File: config.mk
export PLATFORM = asap7
export DESIGN_NAME = mips_chk_channel
export DESIGN_NICKNAME = d
export VERILOG_FILES = /design/src/rtl/mips_chk_pkg.sv /design/src/rtl/mips_chk_channel.sv
export SDC_FILE = /design/constraint.sdc
export NUM_CORES = 1
export LEC_CHECK = 0
export ABC_AREA = 1
export CAP_MARGIN = 20
export CORE_MARGIN = 1
export CORE_UTILIZATION = 50
export CORNER = BC
export CTS_BUF_LIST = BUFx8_ASAP7_75t_R
export CTS_CLUSTER_DIAMETER = 5
export CTS_CLUSTER_SIZE = 40
export DETAILED_ROUTE_END_ITERATION = 7
export DONT_BUFFER_PORTS = 1
export PLACE_DENSITY_LB_ADDON = 0.3
export SYNTH_ARGS = -nofsm -noshare
export SYNTH_HDL_FRONTEND = slang
export SYNTH_SLANG_ARGS = --single-unit
File: constraint.sdc
# times in ps, capacitances in fF
create_clock -name clk -period 515 [get_ports clk]
set_input_delay 103 -clock clk [delete_from_list [all_inputs] [get_ports clk]]
set_output_delay 103 -clock clk [all_outputs]
set_load 5 [all_outputs]
File: src/rtl/mips_chk_pkg.sv
// ============================================================================
// Module      : mips_chk_pkg
// Description : Shared types and constants for the MIPS result checker.
// Revision    : 1.0
// ============================================================================
`default_nettype none

package mips_chk_pkg;

    typedef enum logic [2:0] {
        ST_IDLE   = 3'd0,
        ST_RUN    = 3'd1,
        ST_SETTLE = 3'd2,
        ST_PASS   = 3'd3,
        ST_TOUT   = 3'd4
    } chk_state_e;

    localparam int unsigned ZERO_REG = 0;
    localparam int          DEF_DW   = 32;
    localparam int          DEF_RAW  = 5;

endpackage

`default_nettype wire

File: src/rtl/mips_chk_channel.sv
// ============================================================================
// Module      : mips_chk_channel
// Description : One watched-register channel: latched config, shadow, match.
// Revision    : 1.0
// ============================================================================
`default_nettype none

module mips_chk_channel
    import mips_chk_pkg::*;
#(
    parameter int DW  = DEF_DW,
    parameter int RAW = DEF_RAW
) (
    input  logic           clk,
    input  logic           rst,
    input  logic           clear_i,
    input  logic           snoop_i,
    input  logic           cfg_en_i,
    input  logic [RAW-1:0] cfg_addr_i,
    input  logic [DW-1:0]  cfg_val_i,
    input  logic           wb_en_i,
    input  logic [RAW-1:0] wb_addr_i,
    input  logic [DW-1:0]  wb_data_i,
    output logic           match_o
);

    logic           en_q;
    logic [RAW-1:0] addr_q;
    logic [DW-1:0]  val_q;
    logic [DW-1:0]  shadow_q, shadow_d;
    logic           valid_q, valid_d;
    logic           match_q, match_d;
    logic           w_is_zero;
    logic           w_hit;

    assign w_is_zero = (addr_q == RAW'(ZERO_REG));
    assign w_hit     = snoop_i && wb_en_i && (wb_addr_i == addr_q) && !w_is_zero;

    // Match is computed from the post-write shadow so it lands one cycle after the write.
    always_comb begin
        shadow_d = w_hit ? wb_data_i : shadow_q;
        valid_d  = valid_q | w_hit;
        if (!en_q)
            match_d = 1'b1;
        else if (w_is_zero)
            match_d = (val_q == '0);
        else
            match_d = valid_d && (shadow_d == val_q);
    end

    always_ff @(posedge clk or negedge rst) begin
        if (!rst) begin
            en_q     <= 1'b0;
            addr_q   <= '0;
            val_q    <= '0;
            shadow_q <= '0;
            valid_q  <= 1'b0;
            match_q  <= 1'b0;
        end else if (clear_i) begin
            en_q     <= cfg_en_i;
            addr_q   <= cfg_addr_i;
            val_q    <= cfg_val_i;
            shadow_q <= '0;
            valid_q  <= 1'b0;
            match_q  <= 1'b0;
        end else if (snoop_i) begin
            shadow_q <= shadow_d;
            valid_q  <= valid_d;
            match_q  <= match_d;
        end
    end

    assign match_o = match_q;

endmodule

`default_nettype wire

# Word-level counts from Yosys, hierarchy flattened
# Cells that the tools add are included.
[op_classes]
n_eq_ne = 2
n_mux = 9
bitwise_logic = 1
n_reduce_logical = 8
[ops]
columns = ["operator", "count"]
rows = [
  ["2-to-1 mux 32 bit", 3],
  ["== test 32 bit", 1],
  ["logical NOT 32 bit", 1],
  ["2-to-1 mux 1 bit", 6],
  ["== test 5 bit", 1],
  ["logical NOT 5 bit", 1],
  ["logical AND 1 bit", 4],
  ["nonzero test 2 bit", 1],
  ["logical NOT 1 bit", 1],
  ["OR 1 bit", 1],
]
[word_totals]
reg_bits = 72
in_bits = 80
wordCells = 26

# Depth between registers and ports, before layout
# Gate-level depths: netlist of the first run.
[logic_depth]
depth_word = 10
mapped_depth = 16
ltp_nobuf = 14

# Worst setup path before layout of the first run
# No wires, ideal clock.
[synth_path]
path_kind = "input port to flip-flop"
from = "input port snoop_i"
to = "register match_q, in the netlist match_o"
setup_ps = 15.1
t_arrival_ps = 305.0
required_time_ps = 499.9
setup_slack_ps = 195.0
path_stages = 15
path_buffers = 1
cell_sequence = "AND2x2 -> NAND2x1 -> NOR2x1 -> NAND2x2 -> NOR2x2 -> BUFx6f -> NAND2x1 -> NAND2x1 -> XOR2x2 -> NAND2x1 -> NOR2x1 -> NAND2x1 -> NOR2x1 -> AOI21x1 -> OAI21x1"
[synth_between]
elab_chain_len = 10
elab_cells_between_ends = 12
classes_between = "eq/ne: 1; mux: 5; bitwise: 1; reduce/logical: 5"
[synth_rtl]
columns = ["item", "line", "rtl"]
rows = [
  ["from (decl)", "mips_chk_channel.sv:17", "input logic snoop_i,"],
  ["logical AND 1 bit (3 in a row)", "mips_chk_channel.sv:37", "assign w_hit = snoop_i && wb_en_i && (wb_addr_i == addr_q) && !w_is_zero;"],
  ["2-to-1 mux 32 bit", "mips_chk_channel.sv:41", "shadow_d = w_hit ? wb_data_i : shadow_q;"],
  ["== test 32 bit", "mips_chk_channel.sv:48", "match_d = valid_d && (shadow_d == val_q);"],
  ["logical AND 1 bit", "mips_chk_channel.sv:48", ""],
  ["2-to-1 mux 1 bit", "mips_chk_channel.sv:45", "else if (w_is_zero)"],
  ["2-to-1 mux 1 bit", "mips_chk_channel.sv:43", "if (!en_q)"],
  ["2-to-1 mux 1 bit", "mips_chk_channel.sv:66", "end else if (snoop_i) begin"],
  ["2-to-1 mux 1 bit", "mips_chk_channel.sv:59", "end else if (clear_i) begin"],
  ["to (signal assigned)", "mips_chk_channel.sv:69", "match_q <= match_d;"],
  ["to (decl)", "mips_chk_channel.sv:32", "logic match_q, match_d;"],
]
# Several ways; a longest one is shown, not always the timed one. The select of a mux whose other input is x is not followed.
# A chain may end at the register's enable or synchronous reset.

# Worst setup path in the final report of the first run
[layout_path]
from = "register addr_q[1]"
to = "register match_q, in the netlist match_o"
[layout_between]
elab_chain_len = 10
elab_cells_between_ends = 13
classes_between = "eq/ne: 2; mux: 5; bitwise: 1; reduce/logical: 5"
[layout_rtl]
columns = ["item", "line", "rtl"]
rows = [
  ["from (decl)", "mips_chk_channel.sv:28", "logic [RAW-1:0] addr_q;"],
  ["from (signal assigned)", "mips_chk_channel.sv:61", "addr_q <= cfg_addr_i;"],
  ["== test 5 bit or logical NOT 5 bit (tied branches)", "mips_chk_channel.sv:37, mips_chk_channel.sv:36", ""],
  ["logical AND 1 bit or logical NOT 1 bit (tied branches)", "mips_chk_channel.sv:37", ""],
  ["logical AND 1 bit", "mips_chk_channel.sv:37", ""],
  ["2-to-1 mux 32 bit", "mips_chk_channel.sv:41", ""],
  ["== test 32 bit", "mips_chk_channel.sv:48", ""],
  ["logical AND 1 bit", "mips_chk_channel.sv:48", ""],
  ["2-to-1 mux 1 bit *", "mips_chk_channel.sv:45", ""],
  ["2-to-1 mux 1 bit *", "mips_chk_channel.sv:43", ""],
  ["2-to-1 mux 1 bit *", "mips_chk_channel.sv:66", ""],
  ["2-to-1 mux 1 bit *", "mips_chk_channel.sv:59", ""],
]
# Every way passes the cells marked *; elsewhere a longest branch is shown, timed or not. The select of a mux whose other input is x is not followed.

==> results of run 1 <==
## worst max-delay path: stages, from the launching register on
cell	delay, ps
DFFASRHQNx1	61
NOR2x1	19
NOR3x1	19
NAND2x2	57
NOR2x2	67
NAND2x1	32
NAND2x1	10
XOR2x2	25
NAND2x1	7
NOR2x1	9
NAND2x1	8
NOR2x1	9
AOI21x1	8
OAI21x1	9
## logic make-up after synthesis
group	count (synthesis)	synth area share [%]
flops	72	37.55
compound gates	140	20.52
simple gates	219	30.49
other cells	1	0.06018
xor+xnor	16	3.551
buf+inv	104	7.823
## stage by stage
stage	util [%]	power (mW)
finish	55.19	0.4535
global route	55.19	0.4683
CTS	55.19	0.4561
detailed placement	53.58	0.2732
global placement	53.58	0.2722
floorplan	-	0.2728
## report_power, final
part | total [mW] | internal (mW) | leakage [nW] | switching (mW)
Sequential | 0.173 | 0.156 | 7.80 | 0.0167
Combinational | 0.0977 | 0.0364 | 27.0 | 0.0613
Clock | 0.183 | 0.101 | 1.92 | 0.0822
## registers in the layout, indices dropped and copies added, names as in the netlist
name	cells
shadow_q	32
valid_q	1
val_q	32
addr_q	5
match_o	1
en_q	1
## worst paths after layout
kind                               from           end  slack, ps  depth (start not counted)
max                           addr_q[1]       match_o        152                         13
min                                 rst   shadow_q[1]         45                          0
max reg2reg                   addr_q[1]       match_o        152                         13
min reg2reg                shadow_q[25]  shadow_q[25]         48                          2
max in group asynchronous           rst     addr_q[1]        440                          0
min in group clk           shadow_q[25]  shadow_q[25]         48                          2
## final cells by class
| cell class | count | area (sq um) |
|---|---|---|
| clock inverter | 5 | 0.3645 |
| sequential | 72 | 27.29 |
| tap | 88 | 2.566 |
| timing repair buffer | 3 | 0.2624 |
| tie | 72 | 3.149 |
| clock buffer | 11 | 1.925 |
| multi-input combinational | 375 | 39.72 |
| inverter | 76 | 3.324 |
| fill | 751 | 63.82 |
## per-layer routing
metal | share of wire, % | GRT usage, % | wire, um | vias to the layer above
M2 | 36 | 19.82 | 521 | 2584
M4 | 10 | 4.330 | 150 | 62
M7 | 0 | 0 | 0 | -
M3 | 47 | 17.56 | 675 | 279
M6 | 0 | 0 | 0 | 0
M5 | 6.4 | 3.844 | 92 | 0
M1 | - | - | - | 1806
## layout by cell type (no fill, tap or decap), types with 7 or more instances in the layout
master        n
DFFASRHQNx1  72
NOR3x1        8
AO21x1       46
OAI21x1      40
NAND2x1      65
XOR2x2       11
AOI21x1      46
INVx1        76
OA21x2        7
TIEHIx1      72
NOR2x1       85
BUFx8        11
NAND3x1      26
AND3x1       14
==> out/metrics.cfg, run 1 <==
[sta]
skew_ps=2.812
max_freq_ghz=2.755
tns_ps=0
hold_slack_ps=45.43
worst_slack_ps=152.1
setup-violations-final=0
period_share_pct=70.47
hold_violations=0
max_slew.worst_pin.slew_ps=168.5
min_period_ps=362.9
rsz0062_at_grt=no
timing.slew.headroom_pct=47.36
slew_viol_final=0

[finish]
final_area_sq_um=78.60
finalNonFillerCells=702
final_layout_size_suffix_gt1_share_pct=8.469
fin_nets=689
num_antenna_cells=0
area_delta_synth_final_pct=8.145

[worst_setup_path]
worstPathMaxFanout=28
crit_required_ps=542
critical_path_class=reg -> reg
startpoint_type=register
cp.arrival_ps=390
cp-end-kind=register

[clock_network]
cts.clk_slew.worst_paths_ps=12
clock-sinks=72
post-cts-setup-buffers=0
postCtsHoldBufs=0
cts_buffers=9
cts_tree=done
ctsResizeCount=0
cts-root-buf=BUFx8
cts.path.max_buffers=2
clock_latency_ps=42
cts_htree_levels=3

[pwr]
ir_worst_vdd_mv=1.889
power.density_nw_per_um2=5770
total_leakage_power_nw=36.70

[synthesis]
yosysMostFrequentCell=NOR2x1
ys_ff_latch=72
synthTopCellsByArea=DFFASRHQNx1 (38%), NOR2x1 (10%), NAND2x1 (7.8%)
yosys.area.top_type=DFFASRHQNx1
seq_area_frac_synth_pct=37.55
syn_avg_cell_area_sq_um=0.1317
netlist_area_sq_um=72.68
synth_ff_type=DFFASRHQNx1
yosysUniqueCellTypes=29
ys_warn_count=1
ys_top_cells_by_count=NOR2x1 (86), INVx1 (76), DFFASRHQNx1 (72), NAND2x1 (65)
syn-instance-count=552
yosys.area.top_type_share_pct=37.55
synth-async-reset-ratio_pct=100.0

[route]
drt-wirelength-per-cell_um=2.050
drc=0
vias=4731
firstDrtPassIters=6
drtIter0Drc=153
wl_um=1439
ant_nets=0
drt-vias-per-instance=6.739

[flow_run]
cap_violations=0

[die]
die-area_sq_um=197.6
coreArea_sq_um=142.4
std_cell_rows=44
die_w_um=14.06
die_h_um=14.06
ios=81
start_util_pct=51.03

[place]
detailedPlace.worstSlack_ps=117.9
hpwl_um=1050
dp_cells=686
io_buffers=0
dpl_cell_area_sq_um=76.31
gp_congestion=0.5565

[grt]
grt_pass1_wl_um=2264
track_usage_pct=9.222
grt_max_degree=90
grt_overflow_total=0
first_global_vias=4608

[status]
outcome=complete, no violations

[min_path]
hp-class=in -> async

No activity file was read; power rests on OpenSTA's default activity.
==> run 2: changes to the inputs <==
Clock period 515 ps to 310 ps, I/O delays scaled along.
==> out/metrics.cfg, run 2 (same netlist as run 1, synthesis figures left out) <==
[status]
outcome=complete, no violations

[finish]
final_common_cell=NOR2x1
reg_top3=shadow_q x32, val_q x32, addr_q x5
mostFrequentLayoutCells=NOR2x1 (85), INVx1 (76), DFFASRHQNx1 (72), TIEHIx1 (72), NAND2x1 (65)
fillerInstances=780
post-route-util_pct=55.57
fin_nets=694
finalNonFillerCells=707
multi_input_area_sq_um=39.72
num_antenna_cells=0
final_layout_size_suffix_gt1_share_pct=9.208
final_area_sq_um=79.14
seq_area_sq_um=27.29
area_delta_synth_final_pct=8.887

[worst_setup_path]
worstPathMaxFanout=35
critical_path_class=reg -> reg
crit_required_ps=337
crit_path_top_delay_cell=DFFASRHQNx1
cp.arrival_ps=332
startpoint_type=register
crit_chain=XOR2x2 > NAND2x1 > NOR2x2 > BUFx6f > NAND3x1 > AOI21x1 > NOR2x1 > NAND2x1 > NOR2x1 > NAND2x1 > NOR3x1 > AOI21x1 > OAI21x1
crit_top_cell=NAND2x1
critical-path-max-stage-delay_ps=55
cp-end-kind=register

[place]
dp_cells=689
dpl_cell_area_sq_um=76.81
gp_congestion=0.5323
io_buffers=0
hpwl_um=1041

[grt]
first_global_vias=4569
grt_max_degree=90
grt_overflow_total=0
grt_pass1_wl_um=2288
track_usage_pct=9.304

[route]
firstDrtPassIters=6
drtIter0Drc=139
drt-wirelength-per-cell_um=2.034
drt-vias-per-instance=6.840
ant_nets=0
drc=0
wl_um=1438
vias=4836

[sta]
min_period_ps=305.2
period_share_pct=98.46
hold_violations=0
tns_ps=0
skew_ps=2.822
max_freq_ghz=3.276
rsz0062_at_grt=no
setup-violations-final=0
slew_viol_final=0
timing.slew.headroom_pct=57.20
max_slew.worst_pin.slew_ps=137.0

[die]
std_cell_rows=44
coreArea_sq_um=142.4
start_util_pct=51.03
ios=81
die_h_um=14.06
die-area_sq_um=197.6
die_w_um=14.06

[clock_network]
cts.path.max_buffers=2
cts-root-buf=BUFx8
clock-sinks=72
cts_buffers=9
clock_latency_ps=42
cts_tree=done
cts_htree_levels=3
cts.clk_slew.worst_paths_ps=12

[pwr]
ir_worst_vdd_mv=2.402
power.density_nw_per_um2=9412
total_leakage_power_nw=37.48

[flow_run]
cap_violations=0

[min_path]
hp-class=in -> async

[run 2: cell count changes in the layout (fill, tap and decap cells not counted), sizes merged]
| cell | delta |
|---|---|
| BUF | +4 |
| INV | +1 |
[run 2: power breakdown]
group / switching, mW / internal, mW
Clock: 0.138 / 0.154
Combinational: 0.103 / 0.0639
Sequential: 0.0273 / 0.259
[run 2: what timing repair did]
item | CTS | global route
setup buffers | 0 | 2
hold buffers | 0 | 0
gates resized for setup | 0 | 0
setup endpoints to repair | 0 | 1
[run 2: area by class of cell]
type | count | area share (%)
Multi-Input combinational cell | 375 | 50.18
Sequential cell | 72 | 34.49
Inverter | 76 | 4.200
Tie cell | 72 | 3.979
Tap cell | 88 | 3.242
Clock buffer | 10 | 2.211
Timing Repair Buffer | 8 | 1.179
Clock inverter | 6 | 0.5158
[run 2: metrics by stage]
| stage | power (mW) | setup slack (ps) | hold WS, ps |
|---|---|---|---|
| finish | 0.7449 | 4.783 | 5.362 |
| global route | 0.7696 | 0.6389 | 1.713 |
| CTS | 0.7456 | 24.28 | 3.389 |
| detailed placement | 0.4567 | 25.55 | 46.93 |
| global placement | 0.4547 | 28.57 | 46.70 |
| floorplan | 0.4531 | 30.95 | 44.56 |
[run 2: critical path, delay by kind of cell (launching register included)]
| kind | cells | cell delay [ps] |
|---|---|---|
| DFF | 1 | 55 |
| buffers and inverters | 1 | 26 |
| AOI/OAI and AO/OA | 3 | 31 |
| xor gates and xnor gates | 1 | 28 |
| and+or+nand+nor | 8 | 112 |
[run 2: final timing paths]
path,startpoint,end,slack (ps),cells past startpoint
min reg2reg,shadow_q[29],shadow_q[29],47,2
max reg2reg,addr_q[4],match_o,5,13
max in group asynchronous,rst,val_q[22],272,0
min,rst,shadow_q[2],5,0
max,addr_q[4],match_o,5,13
min in group clk,clear_i,shadow_q[16],17,1
[run 2: metal layers]
layer | wire length (um) | vias up | part of all wire (%) | global-route usage [%]
M2 | 524 | 2637 | 36 | 20.30
M5 | 89 | 0 | 6.2 | 4.435
M6 | 0 | 0 | 0 | 0
M3 | 679 | 313 | 47 | 17.50
M7 | 0 | - | 0 | 0
M1 | - | 1815 | - | -
M4 | 143 | 71 | 9.9 | 3.764
==> run 3: changes to the inputs <==
Settings changed: SETUP_SLACK_MARGIN set to 5.0.
==> out/metrics.cfg, run 3 (same netlist as run 1, synthesis figures left out) <==
[min_path]
hp-class=in -> async

[clock_network]
postCtsHoldBufs=0
cts_tree=done
cts-root-buf=BUFx8
cts_buffers=9
clock_latency_ps=42
clock-sinks=72
cts_htree_levels=3
cts.clk_slew.worst_paths_ps=12
cts.path.max_buffers=2

[finish]
num_antenna_cells=0
fin_nets=695
final_common_cell=NOR2x1
final_layout_size_suffix_gt1_share_pct=9.516
fillerInstances=780
reg_top3=shadow_q x32, val_q x32, addr_q x5
post-route-util_pct=55.72
area_delta_synth_final_pct=9.188
mostFrequentLayoutCells=NOR2x1 (85), INVx1 (76), DFFASRHQNx1 (72), TIEHIx1 (72), NAND2x1 (65)

[pwr]
ir_worst_vdd_mv=2.401
total_leakage_power_nw=37.67
p_clk_share_pct=38.9
intPower_mw=0.4773
switching_share_pct=35.99
power.density_nw_per_um2=9396
pwr-share-seq_pct=38.4
switchingPower_mw=0.2683
p_comb_share_pct=22.6

[route]
drc=0
ant_nets=0
top_layer=M5
drtIter0Drc=126
drt-vias-per-instance=6.886
m2_length_um=529
drt-wirelength-per-cell_um=2.042
wl_um=1446
firstDrtPassIters=4
vias=4875
wl_m4_um=137
m3RoutedLength_um=688

[worst_setup_path]
reg2reg_depth=13
crit_top_cell=NAND2x1
crit_required_ps=337
critical_path_class=reg -> reg
cp.arrival_ps=324
crit_chain=XOR2x2 > NAND2x1 > NOR2x2 > BUFx6f > NAND3x1 > AOI21x1 > NOR2x1 > NAND2x1 > NOR2x1 > NAND2x1 > NOR3x1 > AOI21x1 > OAI21x1
critical-path-max-stage-delay_ps=55
r2r_start=addr_q[4]
ff2ff_setup_slack_ps=12
startpoint_type=register
r2r_end=match_o
crit_path_top_delay_cell=DFFASRHQNx1
cp-end-kind=register
worstPathMaxFanout=35

[die]
die_h_um=14.06
coreArea_sq_um=142.4
die-area_sq_um=197.6
std_cell_rows=44
ios=81
die_w_um=14.06
start_util_pct=51.03

[sta]
hold_violations=0
timing.slew.headroom_pct=57.57
slew_viol_final=0
max_freq_ghz=3.359
rsz0062_at_grt=no
tns_ps=0
skew_ps=2.833
period_share_pct=96.03
max_slew.worst_pin.slew_ps=135.8
min_period_ps=297.7
setup-violations-final=0

[grt]
track_usage_pct=9.304
grt_max_degree=90
first_global_vias=4569
grt_overflow_total=0
grt_pass1_wl_um=2288

[place]
gp_congestion=0.5323
io_buffers=0
hpwl_um=1041

[status]
outcome=complete, no violations

[flow_run]
cap_violations=0

run 3: repair_timing:
action	in CTS	in global routing
endpoints found under the setup margin	0	1
setup buffers	0	3
gates resized for setup	0	1
run 3: metal layers:
metal | GRT usage, % | vias up
M7 | 0 | -
M6 | 0 | 0
M5 | 4.435 | 0
M4 | 3.764 | 69
M3 | 17.50 | 289
M2 | 20.30 | 2701
M1 | - | 1816
run 3: power by group through the flow:
stage               registers (mW)  logic, mW  clock network [mW]
global placement             0.292      0.163                   0
detailed placement           0.292      0.165                   0
global route                 0.288      0.177               0.306
CTS                          0.287      0.165               0.293
floorplan                    0.286      0.168                   0
finish                       0.286      0.169               0.290
run 3: worst max-delay path: cells and delay by family (launching register included):
kind / cells / cell delay (ps)
AO/OA/AOI/OAI: 3 / 30
AND/OR/NAND/NOR: 8 / 109
flip-flops: 1 / 55
buffers and inverters: 1 / 29
XOR/XNOR: 1 / 28
run 3: final cells by class:
| type | instances | area [sq um] | area share (%) |
|---|---|---|---|
| Clock buffer | 10 | 1.750 | 2.205 |
| Sequential cell | 72 | 27.29 | 34.39 |
| Inverter | 76 | 3.324 | 4.189 |
| Clock inverter | 6 | 0.4082 | 0.5144 |
| Timing Repair Buffer | 9 | 1.021 | 1.286 |
| Multi-Input combinational cell | 375 | 39.85 | 50.21 |
| Tie cell | 72 | 3.149 | 3.968 |
| Tap cell | 88 | 2.566 | 3.234 |
run 3: worst max path at each step:
stage,from,to,slack (ps)
3_5_place_dp,addr_q[1],match_o,26
3_3_place_gp,addr_q[1],match_o,29
2_1_floorplan,snoop_i,match_o,31
5_1_grt,addr_q[1],match_o,9
4_1_cts,addr_q[0],match_o,24
6_report,addr_q[4],match_o,12
run 3: per-stage QoR:
stage / setup slack, ps / cells / power [mW] / cell area (sq um) / hold WS, ps
5_1_grt: 9.153 / 708 / 0.7709 / 79.36 / 1.713
4_1_cts: 24.28 / 705 / 0.7456 / 78.97 / 3.389
6_report: 12.31 / 708 / 0.7457 / 79.36 / 6.035
2_1_floorplan: 30.95 / 623 / 0.4531 / 75.79 / 44.56
3_3_place_gp: 28.57 / 689 / 0.4547 / 76.81 / 46.70
3_5_place_dp: 25.55 / 689 / 0.4567 / 76.81 / 46.93
